<file path="config.mk">
export PLATFORM = asap7
export DESIGN_NAME = iterative_divider_flat
export DESIGN_NICKNAME = d
export VERILOG_FILES = /design/src/rtl/iterative_divider_if.sv /design/src/rtl/iterative_divider.sv /design/src/flat_wrapper.sv
export SDC_FILE = /design/constraint.sdc
export NUM_CORES = 1
export LEC_CHECK = 0
export ABC_CLOCK_PERIOD_IN_PS = 860
export BUFFER_PORTS_ARGS = -buffer_cell BUFx2_ASAP7_75t_R
export CELL_PAD_IN_SITES_DETAIL_PLACEMENT = 0
export CELL_PAD_IN_SITES_GLOBAL_PLACEMENT = 1
export CORE_ASPECT_RATIO = 1.75
export CORE_MARGIN = 1.2
export CORE_UTILIZATION = 50
export CORNER = TC
export CTS_BUF_LIST = BUFx4_ASAP7_75t_R
export DETAILED_ROUTE_END_ITERATION = 7
export MAX_ROUTING_LAYER = M5
export PLACE_DENSITY_LB_ADDON = 0.3
export SLEW_MARGIN = 10
export SYNTH_ARGS = -nofsm -noshare
export SYNTH_HDL_FRONTEND = slang
export SYNTH_SLANG_ARGS = --single-unit
</file>
<file path="constraint.sdc">
# times in ps, capacitances in fF
create_clock -name clk -period 860 [get_ports clk]
set_input_delay 172 -clock clk [delete_from_list [all_inputs] [get_ports clk]]
set_output_delay 172 -clock clk [all_outputs]
set_load 2 [all_outputs]
</file>
<file path="src/rtl/iterative_divider_if.sv">
// Start/busy/done handshake and operand/result bus between the issuing logic and
// the iterative divider.
interface iterative_divider_if #(
    parameter int unsigned WIDTH = 32
);
    logic             start;
    logic             usigned;
    logic [WIDTH-1:0] dividend;
    logic [WIDTH-1:0] divisor;
    logic             flush;
    logic             busy;
    logic             done;
    logic [WIDTH-1:0] quotient;
    logic [WIDTH-1:0] reminder;
    logic             dz;

    modport master (
        output start, usigned, dividend, divisor, flush,
        input  busy, done, quotient, reminder, dz
    );

    modport slave (
        input  start, usigned, dividend, divisor, flush,
        output busy, done, quotient, reminder, dz
    );
endinterface

</file>
<file path="src/rtl/iterative_divider.sv">
// Radix-2 non-restoring sequential divider, signed or unsigned, with divide-by-zero
// and signed-overflow fast paths and a start/busy/done/flush handshake.
module iterative_divider #(
    parameter int unsigned WIDTH = 32,
    parameter int unsigned CNT_W = $clog2(WIDTH + 1)
) (
    input logic                clk,
    input logic                rst_n,
    iterative_divider_if.slave bus
);
    typedef enum logic [1:0] {StIdle, StCalc, StCorr, StDone} state_e;

    localparam logic [WIDTH-1:0] MinVal = {1'b1, {(WIDTH-1){1'b0}}};

    state_e           state_q, state_d;
    logic [CNT_W-1:0] cnt_q, cnt_d;
    logic [WIDTH:0]   p_q, p_d;
    logic [WIDTH-1:0] q_q, q_d;
    logic [WIDTH-1:0] d_q, d_d;
    logic             neg_quo_q, neg_quo_d;
    logic             neg_rem_q, neg_rem_d;
    logic [WIDTH-1:0] quotient_q, quotient_d;
    logic [WIDTH-1:0] reminder_q, reminder_d;
    logic             dz_q, dz_d;

    logic             a_neg, b_neg, div_zero, ovf, accept;
    logic [WIDTH-1:0] a_mag, b_mag, rem_mag;
    logic [WIDTH:0]   p_sh, p_step, p_fix;

    always_comb begin
        a_neg    = ~bus.usigned & bus.dividend[WIDTH-1];
        b_neg    = ~bus.usigned & bus.divisor[WIDTH-1];
        // |MIN| is 2^(WIDTH-1), which still fits as an unsigned magnitude
        a_mag    = a_neg ? -bus.dividend : bus.dividend;
        b_mag    = b_neg ? -bus.divisor : bus.divisor;
        div_zero = (bus.divisor == '0);
        ovf      = ~bus.usigned & (bus.dividend == MinVal) & (bus.divisor == '1);
        accept   = bus.start & ~bus.flush & ((state_q == StIdle) | (state_q == StDone));
        // Sign decision uses the pre-shift P so modular wrap of the shift is harmless
        p_sh     = {p_q[WIDTH-1:0], q_q[WIDTH-1]};
        p_step   = p_q[WIDTH] ? p_sh + {1'b0, d_q} : p_sh - {1'b0, d_q};
        p_fix    = p_q[WIDTH] ? p_q + {1'b0, d_q} : p_q;
        rem_mag  = p_fix[WIDTH-1:0];
    end

    always_comb begin
        state_d    = state_q;
        cnt_d      = cnt_q;
        p_d        = p_q;
        q_d        = q_q;
        d_d        = d_q;
        neg_quo_d  = neg_quo_q;
        neg_rem_d  = neg_rem_q;
        quotient_d = quotient_q;
        reminder_d = reminder_q;
        dz_d       = dz_q;
        unique case (state_q)
            StIdle, StDone: begin
                state_d = StIdle;
                if (accept) begin
                    dz_d = div_zero;
                    if (div_zero) begin
                        quotient_d = '1;
                        reminder_d = bus.dividend;
                        state_d    = StDone;
                    end else if (ovf) begin
                        quotient_d = bus.dividend;
                        reminder_d = '0;
                        state_d    = StDone;
                    end else begin
                        p_d       = '0;
                        q_d       = a_mag;
                        d_d       = b_mag;
                        neg_quo_d = a_neg ^ b_neg;
                        neg_rem_d = a_neg;
                        cnt_d     = CNT_W'(WIDTH);
                        state_d   = StCalc;
                    end
                end
            end
            StCalc: begin
                if (bus.flush) begin
                    state_d = StIdle;
                end else begin
                    p_d   = p_step;
                    q_d   = {q_q[WIDTH-2:0], ~p_step[WIDTH]};
                    cnt_d = cnt_q - CNT_W'(1);
                    if (cnt_q == CNT_W'(1)) state_d = StCorr;
                end
            end
            StCorr: begin
                if (bus.flush) begin
                    state_d = StIdle;
                end else begin
                    quotient_d = neg_quo_q ? -q_q : q_q;
                    reminder_d = neg_rem_q ? -rem_mag : rem_mag;
                    state_d    = StDone;
                end
            end
            default: state_d = StIdle;
        endcase
    end

    always_ff @(posedge clk) begin
        if (!rst_n) begin
            state_q    <= StIdle;
            cnt_q      <= '0;
            p_q        <= '0;
            q_q        <= '0;
            d_q        <= '0;
            neg_quo_q  <= 1'b0;
            neg_rem_q  <= 1'b0;
            quotient_q <= '0;
            reminder_q <= '0;
            dz_q       <= 1'b0;
        end else begin
            state_q    <= state_d;
            cnt_q      <= cnt_d;
            p_q        <= p_d;
            q_q        <= q_d;
            d_q        <= d_d;
            neg_quo_q  <= neg_quo_d;
            neg_rem_q  <= neg_rem_d;
            quotient_q <= quotient_d;
            reminder_q <= reminder_d;
            dz_q       <= dz_d;
        end
    end

    assign bus.busy     = (state_q == StCalc) || (state_q == StCorr);
    assign bus.done     = (state_q == StDone);
    assign bus.quotient = quotient_q;
    assign bus.reminder = reminder_q;
    assign bus.dz       = dz_q;
endmodule

</file>
<file path="src/flat_wrapper.sv">
// flat-port wrapper written by rule: the top's interface ports become plain ports
module iterative_divider_flat 
#(
    parameter int unsigned WIDTH = 32,
    parameter int unsigned CNT_W = $clog2(WIDTH + 1)
)
  (clk, rst_n, bus_start, bus_usigned, bus_dividend, bus_divisor, bus_flush, bus_busy, bus_done, bus_quotient, bus_reminder, bus_dz);
  iterative_divider_if #(.WIDTH(WIDTH)) bus_i ();
  input logic clk;
  input logic rst_n;
  input wire logic [$bits(bus_i.start)-1:0] bus_start;
  input wire logic [$bits(bus_i.usigned)-1:0] bus_usigned;
  input wire logic [$bits(bus_i.dividend)-1:0] bus_dividend;
  input wire logic [$bits(bus_i.divisor)-1:0] bus_divisor;
  input wire logic [$bits(bus_i.flush)-1:0] bus_flush;
  output wire logic [$bits(bus_i.busy)-1:0] bus_busy;
  output wire logic [$bits(bus_i.done)-1:0] bus_done;
  output wire logic [$bits(bus_i.quotient)-1:0] bus_quotient;
  output wire logic [$bits(bus_i.reminder)-1:0] bus_reminder;
  output wire logic [$bits(bus_i.dz)-1:0] bus_dz;
  assign bus_i.start = bus_start;
  assign bus_i.usigned = bus_usigned;
  assign bus_i.dividend = bus_dividend;
  assign bus_i.divisor = bus_divisor;
  assign bus_i.flush = bus_flush;
  assign bus_busy = bus_i.busy;
  assign bus_done = bus_i.done;
  assign bus_quotient = bus_i.quotient;
  assign bus_reminder = bus_i.reminder;
  assign bus_dz = bus_i.dz;
  iterative_divider #(.WIDTH(WIDTH), .CNT_W(CNT_W)) u_core (.clk(clk), .rst_n(rst_n), .bus(bus_i));
endmodule
</file>
==> flow_summary.json, run 1 <==
{
  "synth_top_area_share_pct": 18.2,
  "cts_buffers": 17,
  "dp_cells": 2510,
  "ioPinCount": 136,
  "netlist_instances": 2301,
  "timing.hold.ws_ps": 68.1,
  "die_w_um": 20.1,
  "cp_max_fo": 14,
  "finalCritPeriodShare_pct": 88.0,
  "cts_setup_buffers": 0,
  "synth-main-ff-cell": "DFFHQNx1",
  "r2r_slack_ps": 103,
  "hold_buffers": 0,
  "cts_tree": "done",
  "synthArstFlopShare_pct": 0,
  "yosys-top-cells-area": "DFFHQNx1 18%, XNOR2x2 9.5%, OA211x2 5.0%",
  "synth.distinct_cells": 44,
  "synth_fa_ha_area_share_pct": 1.44,
  "gp_congestion": 0.764,
  "ys_ff_latch": 172,
  "cp-end-kind": "register",
  "r2r-end": "u_core.bus.reminder[27]",
  "cts.clk_slew.worst_paths_ps": 32,
  "ys_seq_area_share_pct": 18.2,
  "drtIter0Drc": 621,
  "worstPathRequired_ps": 941,
  "drt-m2-wl_mm": 2.56,
  "grt_pass1_wl_mm": 11.1,
  "clock.fmax_ghz": 1.32,
  "grt_pass1_vias": 19601,
  "wl_m4_um": 616,
  "htreeDepth": 4,
  "die_h_um": 33.4,
  "core_area_um2": 544,
  "endpoint": "u_core.bus.reminder[27]",
  "min_path_type": "reg2reg",
  "power_leakage_nw": 271,
  "outcome": "finished clean",
  "hold_viol_final": 0,
  "cp.arrival_ps": 838,
  "setup_viol": 0,
  "clk_path_buf_depth": 2,
  "routed_wl_mm": 7.61,
  "critPathKind": "reg2reg",
  "cts-root-buf": "BUFx4",
  "yosys_warnings": 1,
  "tightest_slew_ps": 293,
  "io_buffers": 135,
  "antenna_left": 0,
  "syn_to_final_growth_pct": 3.94,
  "grt_max_degree": 98,
  "drc": 0,
  "post-dp-hpwl_mm": 5.93,
  "grt_setup_unrepaired": "false",
  "drv_slew": 0,
  "tns_ps": 0,
  "via_count": 22059,
  "relSlewSlack_pct": 8.31,
  "rr_worst_depth": 14,
  "instances_no_fill": 2542,
  "ir_drop_mv": 1.06,
  "yosysTopAreaCell": "DFFHQNx1",
  "synthSimpleGateAreaFrac_pct": 28.9,
  "worst_clock_skew_ps": 9.65,
  "syn_area_per_cell_um2": 0.119,
  "hp-start": "u_core.bus.reminder[16]",
  "drv_cap": 0,
  "gr-total-overflow": 0,
  "crit_start": "u_core.d_q[1]",
  "synth_compound_area_share_pct": 29.4,
  "cts.sinks": 172,
  "start_util_pct": 50.6,
  "dr.pass1.iters": 4,
  "grt_usage_pct": 17.1,
  "synth_comb_area_leader": "compound AO/OA/AOI/OAI gates",
  "rows": 114,
  "syn_nets": 2372,
  "wl_m3_mm": 4.27,
  "powerDensity_mw_per_mm2": 2880,
  "routedWlPerCell_um": 3.00,
  "r2r-start": "u_core.d_q[1]",
  "cts_resized": 0,
  "vias_per_cell": 8.68,
  "layout.nets": 2372,
  "min_period_ps": 757,
  "synth-xor-area-share_pct": 14.7,
  "startpoint_type": "register",
  "clock_latency_ps": 87,
  "drive_above_1_share_pct": 43.1,
  "antenna_cells": 0,
  "syn_area_um2": 275,
  "dieArea_um2": 673,
  "fin_util_pct": 52.6
}
==> final cells by class <==
type,instances,area [um^2]
Clock inverter,15,3.19
Clock buffer,17,1.74
Inverter,154,6.79
Multi-Input combinational cell,1796,205
Sequential cell,172,50.2
Tap cell,228,6.65
Fill cell,2989,258
Timing Repair Buffer,160,12.5
==> critical path: stages, from the launching register on <==
cell and delay [ps]:
DFFHQNx1 101, INVx1 50, FAx1 46, MAJx2 42
OAI21x1 29, AOI221x1 56, OA211x2 65, OR3x1 32
OR5x1 48, OR5x1 68, NOR3x1 66, AO31x2 40
XNOR2x2 36, AO221x1 30, OA211x2 37
==> layer usage <==
layer | vias to the layer above | part of all wire, % | global-route usage [%]
M1 | 8313 | - | -
M6 | 0 | 0 | -
M3 | 1216 | 56 | 31.5
M7 | - | 0 | -
M5 | 0 | 2.2 | 2.59
M2 | 12418 | 34 | 26.5
M4 | 112 | 8.1 | 2.02
==> worst min-delay path by stage <==
| stage | to | depth (start not counted) |
|---|---|---|
| 2_1_floorplan | u_core.bus.reminder[16] | 2 |
| 3_3_place_gp | u_core.bus.reminder[16] | 2 |
| 3_5_place_dp | u_core.bus.reminder[16] | 2 |
| 4_1_cts | u_core.bus.reminder[16] | 2 |
| 5_1_grt | u_core.bus.reminder[16] | 2 |
| 6_report | u_core.bus.reminder[16] | 2 |
==> sequential cells by signal (all words and copies together) (netlist names) <==
name,count
u_core.p_q,33
u_core.bus.reminder,32
u_core.neg_rem_q,1
u_core.state_q,2
u_core.q_q,32
u_core.d_q,32
u_core.cnt_q,6
u_core.bus.quotient,32
u_core.neg_quo_q,1
u_core.bus.dz,1
==> power by group <==
group          internal (mW)  switching, mW
sequential             0.253         0.0305
combinational          0.189          0.192
clock                 0.0487          0.108
==> per-stage QoR <==
stage                     setup WS (ps)  power (mW)  area (um^2)
final                               103       0.822          286
after global routing               80.6       0.843          286
after CTS                           105       0.819          286
after detailed placement           75.9       0.671          281
after global placement             79.2       0.668          281
after floorplan                     204       0.623          275
==> cells by family (layout without fill, tap and decap cells) <==
logic type | count (synthesis) | after routing
and+or+nand+nor | 854 | 854
xor gates and xnor gates | 251 | 251
buffers and inverters | 333 | 346
AOI/OAI and AO/OA | 662 | 662
DFF | 172 | 172
adders and majority gates | 29 | 29
==> cell usage in the layout, fill, tap and decap left out, drive strengths merged, types with 2 or more instances in the layout <==
master	count
BUF	177
DFFHQN	172
XNOR2	165
INV	162
AND2	154
AO21	149
OR3	135
OA21	122
OA211	119
NOR2	117
NAND2	116
AND3	96
XOR2	86
AND4	61
OR2	54
OR4	49
OAI21	48
AO221	39
AOI21	35
OA222	33
MAJ	27
AND5	25
AOI211	23
OR5	21
AO32	16
AO31	15
OAI22	15
NOR3	13
OA22	13
NAND3	13
AO211	10
CKINVDC	7
AOI221	6
OA31	5
AO22	5
AOI22	4
OA221	3
FA	2
==> Yosys cell counts, drive strengths merged (2+ instances only) <==
| cell type | instances |
|---|---|
| BUF | 179 |
| DFFHQN | 172 |
| XNOR2 | 165 |
| AND2 | 154 |
| INV | 154 |
| AO21 | 149 |
| OR3 | 135 |
| OA21 | 122 |
| OA211 | 119 |
| NOR2 | 117 |
| NAND2 | 116 |
| AND3 | 96 |
| XOR2 | 86 |
| AND4 | 61 |
| OR2 | 54 |
| OR4 | 49 |
| OAI21 | 48 |
| AO221 | 39 |
| AOI21 | 35 |
| OA222 | 33 |
| MAJ | 27 |
| AND5 | 25 |
| AOI211 | 23 |
| OR5 | 21 |
| AO32 | 16 |
| AO31 | 15 |
| OAI22 | 15 |
| NAND3 | 13 |
| NOR3 | 13 |
| OA22 | 13 |
| AO211 | 10 |
| AOI221 | 6 |
| AO22 | 5 |
| OA31 | 5 |
| AOI22 | 4 |
| OA221 | 3 |
| FA | 2 |
Note: power is estimated with default switching activity, not from simulation.
==> run 2: changes to the inputs <==
--- a/config.mk
+++ b/config.mk
@@ -9,7 +9,7 @@
 export BUFFER_PORTS_ARGS = -buffer_cell BUFx2_ASAP7_75t_R
 export CELL_PAD_IN_SITES_DETAIL_PLACEMENT = 0
 export CELL_PAD_IN_SITES_GLOBAL_PLACEMENT = 1
-export CORE_ASPECT_RATIO = 1.75
+export CORE_ASPECT_RATIO = 1.2
 export CORE_MARGIN = 1.2
 export CORE_UTILIZATION = 50
 export CORNER = TC
==> flow_summary.json, run 2 (synthesis gave the netlist of run 1 again) <==
{
  "p_sw_mw": 0.316,
  "fin_ws_ps": 121,
  "clk_path_buf_depth": 2,
  "path_cells": "INVx1 -> FAx1 -> XNOR2x2 -> OR3x1 -> AO21x1 -> AO21x1 -> OR4x1 -> OR5x1 -> OR5x1 -> NOR3x1 -> AO31x2 -> XNOR2x2 -> AO221x1 -> OA211x2",
  "drv_cap": 0,
  "holdPathStages": 2,
  "cts.clk_slew.worst_paths_ps": 30,
  "power_leakage_nw": 270,
  "cp.arrival_ps": 819,
  "dp_slack_ps": 93.0,
  "hp-start": "u_core.bus.reminder[16]",
  "cts_setup_buffers": 0,
  "min_period_ps": 739,
  "clock_latency_ps": 83,
  "core_area_um2": 541,
  "finalCritPeriodShare_pct": 86.0,
  "cts_resized": 0,
  "use_m2_pct": 29.6,
  "clockPowerShare_pct": 17.5,
  "htreeDepth": 4,
  "drc": 0,
  "cts_tree": "done",
  "power_frac_seq_pct": 35.4,
  "power.internal_mw": 0.488,
  "vias_per_cell": 8.98,
  "swShare_pct": 39.3,
  "hold_buffers": 0,
  "grt_max_degree": 90,
  "start_util_pct": 50.8,
  "cts-root-buf": "BUFx4",
  "critPathKind": "reg2reg",
  "clock.fmax_ghz": 1.35,
  "ioPinCount": 136,
  "worstPathRequired_ps": 940,
  "relSlewSlack_pct": 18.0,
  "rr_worst_depth": 14,
  "layout_commonest_cell": "DFFHQNx1",
  "grt_usage_pct": 17.0,
  "busiest_layer": "M2",
  "io_buffers": 135,
  "grt_setup_unrepaired": "false",
  "regMostFlops": "u_core.p_q",
  "cts_buffers": 17,
  "grt_util_m3_pct": 28.5,
  "antenna_left": 0,
  "largest_reg_flops": 33,
  "startpoint_type": "register",
  "die_w_um": 23.8,
  "cpPeakStageDelay_ps": 103,
  "crit_slowest_cell": "DFFHQNx1",
  "grt_pass1_vias": 19368,
  "syn_to_final_growth_pct": 2.99,
  "gp_congestion": 0.682,
  "post-dp-hpwl_mm": 5.78,
  "dieArea_um2": 669,
  "crit_buf_inv": 1,
  "grt_pass1_wl_mm": 11.1,
  "drv_slew": 0,
  "via_count": 22468,
  "worst_clock_skew_ps": 6.46,
  "r2r-end": "u_core.bus.reminder[27]",
  "tightest_slew_ps": 262,
  "powerDensity_mw_per_mm2": 2840,
  "layout.nets": 2372,
  "hold_viol_final": 0,
  "gr-total-overflow": 0,
  "cts.sinks": 172,
  "die_h_um": 28.1,
  "drive_above_1_share_pct": 43.1,
  "min_to": "u_core.bus.reminder[16]",
  "routedWlPerCell_um": 3.01,
  "antenna_cells": 0,
  "drtIter0Drc": 554,
  "dr.pass1.iters": 4,
  "ir_drop_mv": 1.57,
  "setup_viol": 0,
  "rows": 94,
  "r2r_slack_ps": 121,
  "min_path_type": "reg2reg",
  "r2r-start": "u_core.d_q[1]",
  "use_m4_pct": 2.34,
  "cp_max_fo": 14,
  "routed_wl_mm": 7.52,
  "mostFrequentLayoutCells": "171 x DFFHQNx1, 163 x XNOR2x2, 154 x AND2x2",
  "tns_ps": 0,
  "outcome": "finished clean",
  "critical-path-top-delay-family": "simple AND/OR/NAND/NOR gates",
  "nFillCells": 2945,
  "cp-end-kind": "register",
  "p_comb_share_pct": 47.0
}
run 2: cell count changes in the layout (fill, tap and decap cells not counted), sizes merged:
| cell | delta |
|---|---|
| BUF | +1 |
| INV | +2 |
| CKINVDC | -4 |
run 2: stage by stage:
step	util [%]	std cells	cell area (um^2)	total power [mW]	hold WS, ps
floorplan	-	2301	275	0.623	64.3
global placement	51.6	2470	280	0.666	66.4
detailed placement	51.6	2470	280	0.670	66.4
CTS	52.3	2501	283	0.801	66.3
global route	52.3	2501	283	0.827	68.9
finish	52.3	2501	283	0.804	67.3
run 2: metal layers:
layer	vias up	part of all wire, %	wire, um
M5	0	2.0	152
M6	0	0	0
M2	12546	36	2710
M3	1487	52	3880
M1	8310	-	-
M7	-	0	0
M4	125	10	786
run 2: worst register-to-register path, stage by stage (launching register included):
cell	delay, ps
DFFHQNx1	103
INVx1	46
FAx1	62
XNOR2x2	50
OR3x1	35
AO21x1	26
AO21x1	33
OR4x1	55
OR5x1	56
OR5x1	65
NOR3x1	63
AO31x2	44
XNOR2x2	36
AO221x1	27
OA211x2	36
run 2: power groups by stage:
stage               clock network, mW  logic [mW]  registers [mW]
finish                          0.141       0.378           0.285
global route                    0.149       0.392           0.286
CTS                             0.141       0.376           0.284
detailed placement                  0       0.375           0.295
global placement                    0       0.372           0.294
floorplan                           0       0.350           0.274
run 2: how the worst max path moves through the flow:
stage,start,to,slack [ps],cells past startpoint
4_1_cts,u_core.d_q[1],u_core.bus.reminder[27],121,14
3_5_place_dp,bus_dividend[0],u_core.neg_quo_q,93,12
5_1_grt,u_core.d_q[1],u_core.bus.reminder[27],98,14
3_3_place_gp,bus_dividend[0],u_core.neg_quo_q,99,12
6_report,u_core.d_q[1],u_core.bus.reminder[27],121,14
2_1_floorplan,bus_dividend[0],u_core.p_q[29],204,13
run 2: final cells by class:
class	count	area, um^2	share of cell area (%)
Timing Repair Buffer	160	12.3	4.36
Sequential cell	172	50.2	17.7
Inverter	154	6.79	2.40
Clock buffer	18	1.84	0.649
Tap cell	188	5.48	1.94
Clock inverter	13	1.78	0.628
Multi-Input combinational cell	1796	205	72.3
